`src/rtl/sw_debounce.sv`:
```
// Slide-switch conditioner: per-bit synchroniser, per-channel debounce FSM, sticky startup-valid flag.
// Optional macro SW_DEBOUNCE_EDGE_EN adds registered sw_rise/sw_fall single-cycle pulses.
module sw_debounce #(
  parameter int N_CH         = 8,
  parameter int SYNC_STAGES  = 2,
  parameter int DEBOUNCE_CYC = 1000000,
  parameter int CNT_W        = 20
) (
  input  logic            clk_pin,
  input  logic            rst_pin,
  input  logic [N_CH-1:0] sw_pin,
  output logic [N_CH-1:0] sw_db,
`ifdef SW_DEBOUNCE_EDGE_EN
  output logic [N_CH-1:0] sw_rise,
  output logic [N_CH-1:0] sw_fall,
`endif
  output logic            sw_valid
);

  localparam logic [CNT_W-1:0] CNT_LAST   = CNT_W'(DEBOUNCE_CYC - 1);
  localparam logic [CNT_W-1:0] START_LAST = CNT_W'(SYNC_STAGES + DEBOUNCE_CYC);

  typedef enum logic {STABLE, CHANGING} state_t;

  logic [SYNC_STAGES-1:0][N_CH-1:0] sync_q;
  logic [N_CH-1:0]                  s;
  state_t                           state_q [N_CH];
  state_t                           state_d [N_CH];
  logic [CNT_W-1:0]                 cnt_q [N_CH];
  logic [CNT_W-1:0]                 cnt_d [N_CH];
  logic [N_CH-1:0]                  db_d;
  logic [CNT_W-1:0]                 start_q;

  assign s = sync_q[SYNC_STAGES-1];

  always_ff @(posedge clk_pin or posedge rst_pin) begin
    if (rst_pin) begin
      sync_q <= '0;
    end else begin
      sync_q <= {sync_q[SYNC_STAGES-2:0], sw_pin};
    end
  end

  always_comb begin
    db_d = sw_db;
    for (int i = 0; i < N_CH; i++) begin
      state_d[i] = state_q[i];
      cnt_d[i]   = cnt_q[i];
      case (state_q[i])
        STABLE: begin
          if (s[i] != sw_db[i]) begin
            state_d[i] = CHANGING;
            cnt_d[i]   = '0;
          end
        end
        CHANGING: begin
          if (s[i] == sw_db[i]) begin
            state_d[i] = STABLE;
            cnt_d[i]   = '0;
          end else if (cnt_q[i] == CNT_LAST) begin
            // Window completed without a reversal: accept the new level.
            db_d[i]    = s[i];
            state_d[i] = STABLE;
            cnt_d[i]   = '0;
          end else begin
            cnt_d[i] = cnt_q[i] + CNT_W'(1);
          end
        end
        default: begin
          state_d[i] = STABLE;
          cnt_d[i]   = '0;
        end
      endcase
    end
  end

  always_ff @(posedge clk_pin or posedge rst_pin) begin
    if (rst_pin) begin
      sw_db <= '0;
      for (int i = 0; i < N_CH; i++) begin
        state_q[i] <= STABLE;
        cnt_q[i]   <= '0;
      end
    end else begin
      sw_db <= db_d;
      for (int i = 0; i < N_CH; i++) begin
        state_q[i] <= state_d[i];
        cnt_q[i]   <= cnt_d[i];
      end
    end
  end

  // Startup counter saturates once the first full sync+debounce window has elapsed.
  always_ff @(posedge clk_pin or posedge rst_pin) begin
    if (rst_pin) begin
      start_q  <= '0;
      sw_valid <= 1'b0;
    end else if (!sw_valid) begin
      if (start_q == START_LAST) begin
        sw_valid <= 1'b1;
      end else begin
        start_q <= start_q + CNT_W'(1);
      end
    end
  end

`ifdef SW_DEBOUNCE_EDGE_EN
  // Gated by the pre-edge valid so the startup-window update never pulses.
  always_ff @(posedge clk_pin or posedge rst_pin) begin
    if (rst_pin) begin
      sw_rise <= '0;
      sw_fall <= '0;
    end else begin
      sw_rise <= sw_valid ? (db_d & ~sw_db) : '0;
      sw_fall <= sw_valid ? (~db_d & sw_db) : '0;
    end
  end
`endif

endmodule

```
`config.mk`:
```
export PLATFORM = asap7
export DESIGN_NAME = sw_debounce
export DESIGN_NICKNAME = d
export VERILOG_FILES = /design/src/rtl/sw_debounce.sv
export SDC_FILE = /design/constraint.sdc
export NUM_CORES = 1
export LEC_CHECK = 0
export ABC_AREA = 1
export BUFFER_PORTS_ARGS = -buffer_cell BUFx2_ASAP7_75t_R
export CAP_MARGIN = 15
export CORE_MARGIN = 2.5
export CORE_UTILIZATION = 40
export CORNER = TC
export CTS_BUF_LIST = BUFx16f_ASAP7_75t_R
export DETAILED_ROUTE_END_ITERATION = 10
export PLACE_DENSITY = 0.59
export SYNTH_ARGS = -nofsm -noshare
export SYNTH_HDL_FRONTEND = slang
export SYNTH_SLANG_ARGS = --single-unit
```
`constraint.sdc`:
```
# times in ps, capacitances in fF
create_clock -name clk_pin -period 600 [get_ports clk_pin]
set_input_delay 90 -clock clk_pin [delete_from_list [all_inputs] [get_ports clk_pin]]
set_output_delay 90 -clock clk_pin [all_outputs]
set_load 5 [all_outputs]
```
==> flow_summary.json, run 1 <==
{
  "vias_per_cell": 6.535,
  "grt_max_degree": 97,
  "nFillCells": 2532,
  "diodes": 0,
  "cts_max_level": 1,
  "die_w_um": 27.38,
  "ir_drop_v": 0.001716,
  "dr_wl_m4_um": 131,
  "grt_use_total_pct": 4.964,
  "fin_crit_ps": 337.0,
  "status": "finished clean",
  "power.leakage_nw": 153.7,
  "hold_violations": 0,
  "drtIter0Drc": 216,
  "ff_latch_area_um2": 80.74,
  "drt_pass1_iterations": 4,
  "final_cell_area_um2": 219.1,
  "clockBufferDepth": 3,
  "cts_tree": "done",
  "hold_depth": 1,
  "multi_input_comb_area_um2": 107.7,
  "power_frac_clock_pct": 47.9,
  "r2r-end": "cnt_q[41]",
  "detail_route.wl_per_cell_um": 1.713,
  "slew_headroom_pct": 40.46,
  "dieArea_um2": 749.8,
  "initial_core_util_pct": 40.59,
  "worstHoldStart": "sw_pin[7]",
  "nets": 1656,
  "maxCapViolCount": 0,
  "fmax_mhz": 2967,
  "avgSynthCellArea_um2": 0.1407,
  "syn_area_um2": 200.4,
  "synth_ff_type": "DFFASRHQNx1",
  "crit_buf_inv": 1,
  "finalWirelength_mm": 3.114,
  "cts_made_buffers": 15,
  "place_ws_ps": 264.0,
  "place_area_um2": 213.7,
  "fin_worst_skew_ps": 6.273,
  "route.m3.wl_mm": 1.549,
  "startpoint_type": "flip-flop",
  "root_buffer": "BUFx16f",
  "min_to": "sync_q[7]",
  "drc": 0,
  "place.gp.congestion": 0.5486,
  "rr_startpoint": "sw_db[5]",
  "reg2reg_setup_slack_ps": 263,
  "setup.worst_path.class": "flip-flop to flip-flop",
  "top_layer_used": "M5",
  "tns_ps": 0,
  "internal-power_w": 0.0004722,
  "rows": 82,
  "drtAntennaViolNets": 0,
  "synth_cell_type_count": 32,
  "area_delta_synth_final_pct": 9.326,
  "cp_slowest_stage_delay_ps": 71,
  "critPathSlowestCell": "DFFASRHQNx1",
  "hp-class": "input pin to flip-flop",
  "netSwitchingFraction_pct": 31.91,
  "tightest_slew_ps": 190.5,
  "critPathCaptureType": "flip-flop",
  "rsz0062_at_grt": "false",
  "grt_pass1_wl_mm": 5.238,
  "final-setup-viol-count": 0,
  "ys_ff_latch": 213,
  "required_ps": 647,
  "critPathMaxFanout": 16,
  "maxSlewViolCount": 0,
  "r2r_cells": 6,
  "path_clk_slew_ps": 16,
  "grt_pass1_vias": 11130,
  "postCtsSetupBuffers": 0,
  "dp.final_hpwl_mm": 2.209,
  "core-area_um2": 493.8,
  "period_share_pct": 56.17,
  "power.density_mw_per_mm2": 3166,
  "cts.sinks": 213,
  "crit_chain": "XOR2x2 > NOR2x1 > INVx1 > NAND2x1 > XOR2x2 > OA21x2",
  "overflow": 0,
  "io_pins": 19,
  "p_seq_share_pct": 40.0,
  "numPortBuffers": 18,
  "dr_total_vias": 11880,
  "postCtsResizedCells": 0,
  "synth_cells": 1424,
  "synth_seq_area_share_pct": 40.29,
  "critPathArrivalTime_ps": 384,
  "cts_hold_buf": 0,
  "fin_ws_ps": 263.0,
  "drive_gt1_share_pct": 16.57,
  "switchingPower_w": 0.0002213,
  "dieHeight_um": 27.38,
  "cpMostUsedCell": "XOR2x2",
  "postSynth.asyncResetShare_pct": 100.0,
  "cp_top_family": "XOR/XNOR gates",
  "wl_m2_mm": 1.371,
  "worst_hold_slack_ps": 22.25,
  "combPwrFrac_pct": 12.1,
  "yosysWarningCount": 1,
  "clock_latency_ps": 68
}
-- cells in the final DEF (no fill, tap or decap), types with 39 or more instances in the layout --
cell,instances
NAND2x1,202
INVx1,202
OAI21x1,104
OAI22x1,44
AND3x1,43
AOI21x1,39
DFFASRHQNx1,213
NOR2x1,184
XOR2x2,105
TIEHIx1,213
-- worst max path at each step --
| stage | start | to | slack, ps | depth (start not counted) |
|---|---|---|---|---|
| finish | sw_db[5] | cnt_q[41] | 263 | 6 |
| global route | sw_db[5] | cnt_q[41] | 250 | 6 |
| CTS | sw_db[5] | cnt_q[41] | 261 | 6 |
| detailed placement | sw_db[5] | cnt_q[41] | 264 | 6 |
| global placement | cnt_q[140] | cnt_q[153] | 274 | 8 |
| floorplan | rst_pin | cnt_q[0] | 226 | 1 |
-- Yosys cell counts (6+ instances only) --
cell type	instances	area [um^2]
DFFASRHQNx1	213	80.74
NAND2x1	202	17.67
INVx1	201	8.792
NOR2x1	184	16.10
XOR2x2	105	16.84
OAI21x1	104	12.13
OAI22x1	44	6.415
AND3x1	43	3.762
AOI21x1	39	4.549
NAND3x1	37	5.934
AND2x2	36	3.149
XNOR2x2	25	4.010
AND4x1	21	2.143
OR2x2	20	1.750
AO21x1	19	1.662
NOR3x1	19	3.047
BUFx2	17	1.239
OA21x2	17	1.735
AO22x1	15	1.968
OR3x1	14	1.225
INVx2	8	0.4666
BUFx3	7	0.6124
AO32x1	6	0.6998
NAND2x2	6	0.8748
-- final cells by class --
type                       count  area share, %
tie                          213          4.252
clock inverter                10         0.2795
sequential                   213          36.85
multi-input combinational    972          49.17
clock buffer                  15          2.196
timing repair buffer          21         0.7719
inverter                     210          4.299
tap                          164          2.183
-- through the flow --
stage | total power (W) | std cells | utilization (%)
finish | 0.0006937 | 1818 | 44.37
global route | 0.0007235 | 1818 | 44.37
CTS | 0.0007045 | 1818 | 44.37
detailed placement | 0.0003674 | 1793 | 43.28
global placement | 0.0003666 | 1793 | 43.28
floorplan | 0.0003599 | 1636 | -
-- power groups by stage --
stage          Clock, W  Combinational (W)  Sequential [W]
6_report       0.000332          0.0000838        0.000278
5_1_grt        0.000356          0.0000895        0.000278
4_1_cts        0.000343          0.0000841        0.000278
3_5_place_dp          0          0.0000838        0.000284
3_3_place_gp          0          0.0000833        0.000283
2_1_floorplan         0          0.0000772        0.000283
-- sequential cells by signal (all words and copies together) (netlist names) --
name / flops
cnt_q: 160
sw_valid: 1
s: 8
state_q: 8
sync_q: 8
start_q: 20
sw_db: 8
-- kinds of logic after synthesis --
| family | count (synthesis) | synth area share (%) |
|---|---|---|
| compound gates | 249 | 14.91 |
| xor+xnor | 130 | 10.40 |
| buf+inv | 238 | 5.936 |
| flops | 213 | 40.29 |
| other cells | 1 | 0.02182 |
| simple gates | 593 | 28.44 |
-- layer usage --
| metal | vias to the layer above | global-route usage (%) |
|---|---|---|
| M1 | 4761 | - |
| M2 | 6831 | 12.04 |
| M3 | 253 | 10.24 |
| M4 | 35 | 0.7517 |
| M5 | 0 | 0.9826 |
| M6 | 0 | 0 |
| M7 | - | 0 |
Power figures use the tool's default switching activity.
==> run 2, diff against run 1 <==
Settings changed: PLACE_DENSITY 0.59 to 0.57.
Clock period 600 ps to 350 ps, I/O delays scaled along.
==> run 2 against run 1 <==
Compared with the run above:
- maximum frequency is 10% higher
- clock-buffer cell count stayed put
- first-iteration DRC count is 21% lower
- largest cell class unchanged
- core utilization is 0.89 points higher
- critical endpoint is now cnt_q[22]
- largest power group unchanged
==> flow_summary.json, run 2 (synthesis results as in run 1) <==
{
  "grt_max_degree": 89,
  "fin_worst_skew_ps": 6.814,
  "root_buffer": "BUFx16f",
  "fin_ws_ps": 44.05,
  "cts.sinks": 213,
  "maxCapViolCount": 0,
  "dr_total_vias": 12090,
  "cts_tree": "done",
  "drive_gt1_share_pct": 18.82,
  "drc": 0,
  "vias_per_cell": 6.486,
  "final_cell_area_um2": 223.5,
  "required_ps": 396,
  "cts_made_buffers": 15,
  "numPortBuffers": 18,
  "fin_util_pct": 45.26,
  "fmax_mhz": 3269,
  "place.gp.congestion": 0.5429,
  "period_share_pct": 87.41,
  "grt_pass1_wl_mm": 5.461,
  "finalWirelength_mm": 3.232,
  "path_clk_slew_ps": 16,
  "fin_crit_ps": 305.9,
  "hold_violations": 0,
  "rsz0062_at_grt": "false",
  "cts_max_level": 1,
  "overflow": 0,
  "critPathMaxFanout": 14,
  "tns_ps": 0,
  "dp.final_hpwl_mm": 2.353,
  "slew_headroom_pct": 44.20,
  "largest-register": "cnt_q",
  "startpoint_type": "flip-flop",
  "largest_reg_flops": 160,
  "initial_core_util_pct": 40.59,
  "postCtsSetupBuffers": 0,
  "maxSlewViolCount": 0,
  "setup.worst_path.class": "flip-flop to flip-flop",
  "hp-class": "input pin to async pin",
  "io_pins": 19,
  "rows": 82,
  "dieHeight_um": 27.38,
  "final-setup-viol-count": 0,
  "core-area_um2": 493.8,
  "critPathCaptureType": "flip-flop",
  "critPathArrivalTime_ps": 352,
  "ir_drop_v": 0.003103,
  "top_regs": "cnt_q: 160 flops, start_q: 20 flops",
  "power.leakage_nw": 159.9,
  "grt_use_total_pct": 5.199,
  "clockBufferDepth": 3,
  "clock_latency_ps": 72,
  "layout_common_cells": "DFFASRHQNx1 (213), TIEHIx1 (213), INVx1 (202), NAND2x1 (202), NOR2x1 (184)",
  "nets": 1701,
  "place_ws_ps": 42.16,
  "diodes": 0,
  "drtIter0Drc": 170,
  "drt_pass1_iterations": 4,
  "tightest_slew_ps": 178.5,
  "detail_route.wl_per_cell_um": 1.734,
  "drtAntennaViolNets": 0,
  "grt_pass1_vias": 11390,
  "place_area_um2": 216.5,
  "die_w_um": 27.38,
  "area_delta_synth_final_pct": 11.52,
  "dieArea_um2": 749.8,
  "status": "finished clean",
  "power.density_mw_per_mm2": 5429
}
run 2: changes by cell type in the layout (fill, tap and decap cells not counted):
| cell | delta |
|---|---|
| BUFx2 | +16 |
| BUFx3 | +24 |
| BUFx6f | +5 |
| CKINVDCx5p33 | +1 |
| INVx3 | -1 |
| INVx8 | +1 |
run 2: power by group:
group          leakage (nW)  switching (W)  total (W)  internal [W]
Combinational           120      0.0000958   0.000153     0.0000574
Clock                  8.51       0.000277   0.000585      0.000307
Sequential             31.3      0.0000206   0.000476      0.000455
run 2: metrics by stage:
step	total power [W]	cells	hold WS (ps)
global route	0.001263	1864	4.787
global placement	0.0006356	1822	46.95
detailed placement	0.0006370	1822	47.32
floorplan	0.0006169	1636	42.12
CTS	0.001231	1864	8.499
finish	0.001213	1864	4.547
run 2: final timing paths:
check | from | slack, ps | to | cells past startpoint
max | cnt_q[20] | 44 | cnt_q[22] | 8
min | rst_pin | 5 | sync_q[4] | 2
max reg2reg | cnt_q[20] | 44 | cnt_q[22] | 8
min reg2reg | sync_q[1] | 46 | s[1] | 1
max in group asynchronous | rst_pin | 216 | cnt_q[87] | 3
min in group clk_pin | sw_pin[1] | 16 | sync_q[1] | 3
run 2: critical path: stages, from the launching register on:
cell and delay, ps:
DFFASRHQNx1 78, NOR2x2 25, NAND2x2 25, NOR2x2 16, NAND2x2 20, NOR2x2 17
AOI21x1 41, INVx4 38, OAI22x1 19
run 2: metal layers:
metal	vias to the layer above	track usage, %	wire length [um]
M1	4852	-	-
M2	6981	12.44	1398
M3	214	10.83	1645
M4	43	0.9447	119
M5	0	0.8985	68
M6	0	0	0
M7	-	0	0
run 2: repair_timing:
action / 4_1_cts / 5_1_grt
endpoints found under the hold margin: 8 / 0
setup endpoints to repair: 0 / 0
resized for setup: 0 / 0
hold buffers: 16 / 0
run 2: final cells by class:
cell class | count | area, um^2
clock inverters | 11 | 1.006
clock buffers | 15 | 4.811
inverters | 210 | 9.419
multi-input cells | 972 | 107.7
well taps | 164 | 4.782
repair buffers | 66 | 5.686
fillers | 2562 | 270.3
tie cells | 213 | 9.317
flip-flops and latches | 213 | 80.74
==> run 3, diff against run 2 <==
Settings changed: CTS_BUF_LIST BUFx16f_ASAP7_75t_R to BUFx4_ASAP7_75t_R BUFx8_ASAP7_75t_R BUFx16f_ASAP7_75t_R.
==> run 3 against run 2 <==
Compared with the run above:
- flip-flop and latch count stayed put
- worst hold slack gained 1.1 ps
- clock power decreased by 2%
- via count grew 0.26%
- combinational power barely moved
- global-route usage hardly changed
- critical path depth stayed put
- power is 0.70% lower
- clock skew up 1.1 ps
- register-to-register slack lost 2 ps
- clock-buffer cell count up 4
- critical path type unchanged
- critical endpoint unchanged
==> flow_summary.json, run 3 (synthesis results as in run 1) <==
{
  "status": "finished clean",
  "ir_drop_v": 0.002861,
  "numPortBuffers": 18,
  "drt_pass1_iterations": 4,
  "largest-register": "cnt_q",
  "total_power_w": 0.001205,
  "cts.sinks": 213,
  "path_clk_slew_ps": 18,
  "cts_made_buffers": 15,
  "place_area_um2": 216.5,
  "dieArea_um2": 749.8,
  "final-setup-viol-count": 0,
  "drtIter0Drc": 193,
  "die_w_um": 27.38,
  "finalWirelength_mm": 3.240,
  "critPathCaptureType": "flip-flop",
  "maxSlewViolCount": 0,
  "postCtsSetupBuffers": 0,
  "critPathArrivalTime_ps": 369,
  "diodes": 0,
  "postCtsResizedCells": 0,
  "top_regs": "cnt_q: 160 flops, start_q: 20 flops",
  "core-area_um2": 493.8,
  "vias_per_cell": 6.471,
  "rows": 82,
  "dr_total_vias": 12120,
  "drc": 0,
  "clock_latency_ps": 86,
  "maxCapViolCount": 0,
  "grt_pass1_wl_mm": 5.475,
  "cts_tree": "done",
  "fin_worst_skew_ps": 7.912,
  "overflow": 0,
  "fin_crit_ps": 308.4,
  "area_delta_synth_final_pct": 11.80,
  "root_buffer": "BUFx8",
  "critPathMaxFanout": 14,
  "initial_core_util_pct": 40.59,
  "largest_reg_flops": 160,
  "io_pins": 19,
  "nets": 1710,
  "detail_route.wl_per_cell_um": 1.730,
  "worst_hold_slack_ps": 5.657,
  "startpoint_type": "flip-flop",
  "hold_violations": 0,
  "place.gp.congestion": 0.5429,
  "setup.worst_path.class": "flip-flop to flip-flop",
  "slew_headroom_pct": 44.29,
  "grt_use_total_pct": 5.212,
  "power.leakage_nw": 160.3,
  "power.density_mw_per_mm2": 5377,
  "rsz0062_at_grt": "false",
  "hp-class": "input pin to async pin",
  "required_ps": 411,
  "clockBufferDepth": 3,
  "cts_max_level": 1,
  "tightest_slew_ps": 178.3,
  "grt_pass1_vias": 11450,
  "layout_common_cells": "DFFASRHQNx1 (213), TIEHIx1 (213), NAND2x1 (202)",
  "drtAntennaViolNets": 0,
  "tns_ps": 0,
  "period_share_pct": 88.10,
  "dieHeight_um": 27.38,
  "drive_gt1_share_pct": 19.37,
  "final_cell_area_um2": 224.1,
  "grt_max_degree": 89,
  "dp.final_hpwl_mm": 2.353,
  "place_ws_ps": 42.16,
  "fmax_mhz": 3243,
  "fin_ws_ps": 41.64
}
-- run 3: worst paths after layout --
path / start / to / slack, ps / cells past startpoint
hold reg to reg: sync_q[6] / s[6] / 46 / 1
setup reg to reg: cnt_q[20] / cnt_q[22] / 42 / 8
min in group clk_pin: sw_pin[1] / sync_q[1] / 18 / 4
hold / removal: rst_pin / sync_q[4] / 6 / 3
setup / recovery: cnt_q[20] / cnt_q[22] / 42 / 8
max in group asynchronous: rst_pin / cnt_q[87] / 213 / 4
-- run 3: where the power goes --
part | switching [W] | leakage (nW) | internal, W
Clock | 0.000272 | 8.25 | 0.000302
Sequential | 0.0000206 | 31.3 | 0.000455
Combinational | 0.0000962 | 121 | 0.0000587
-- run 3: final cells by class --
cell class,count,area [um^2]
clock buffer,19,4.928
clock inverter,7,0.8019
fill,2564,269.7
inverter,210,9.419
multi-input combinational,972,107.7
sequential,213,80.74
tap,164,4.782
tie,213,9.317
timing repair buffer,75,6.342
-- run 3: what timing repair did --
action | CTS | global route
endpoints found under the hold margin | 15 | 0
setup endpoints to repair | 0 | 0
hold buffers | 25 | 0
-- run 3: through the flow --
step | utilization, % | instances
6_report | 45.38 | 1873
3_5_place_dp | 43.85 | 1822
5_1_grt | 45.38 | 1873
4_1_cts | 45.38 | 1873
2_1_floorplan | - | 1636
3_3_place_gp | 43.85 | 1822
-- run 3: routing by layer --
metal  vias up  track usage [%]  routed length [um]
M4          40           0.9447                 117
M7           -                0                   0
M6           0                0                   0
M3         212            10.88                1651
M1        4870                -                   -
M5           0           0.9353                  72
M2        6999            12.42                1399
-- run 3: worst max-delay path, stage by stage, from the launching register on --
cell	delay [ps]
DFFASRHQNx1	78
NOR2x2	25
NAND2x2	25
NOR2x2	16
NAND2x2	20
NOR2x2	17
AOI21x1	41
INVx4	38
OAI22x1	19
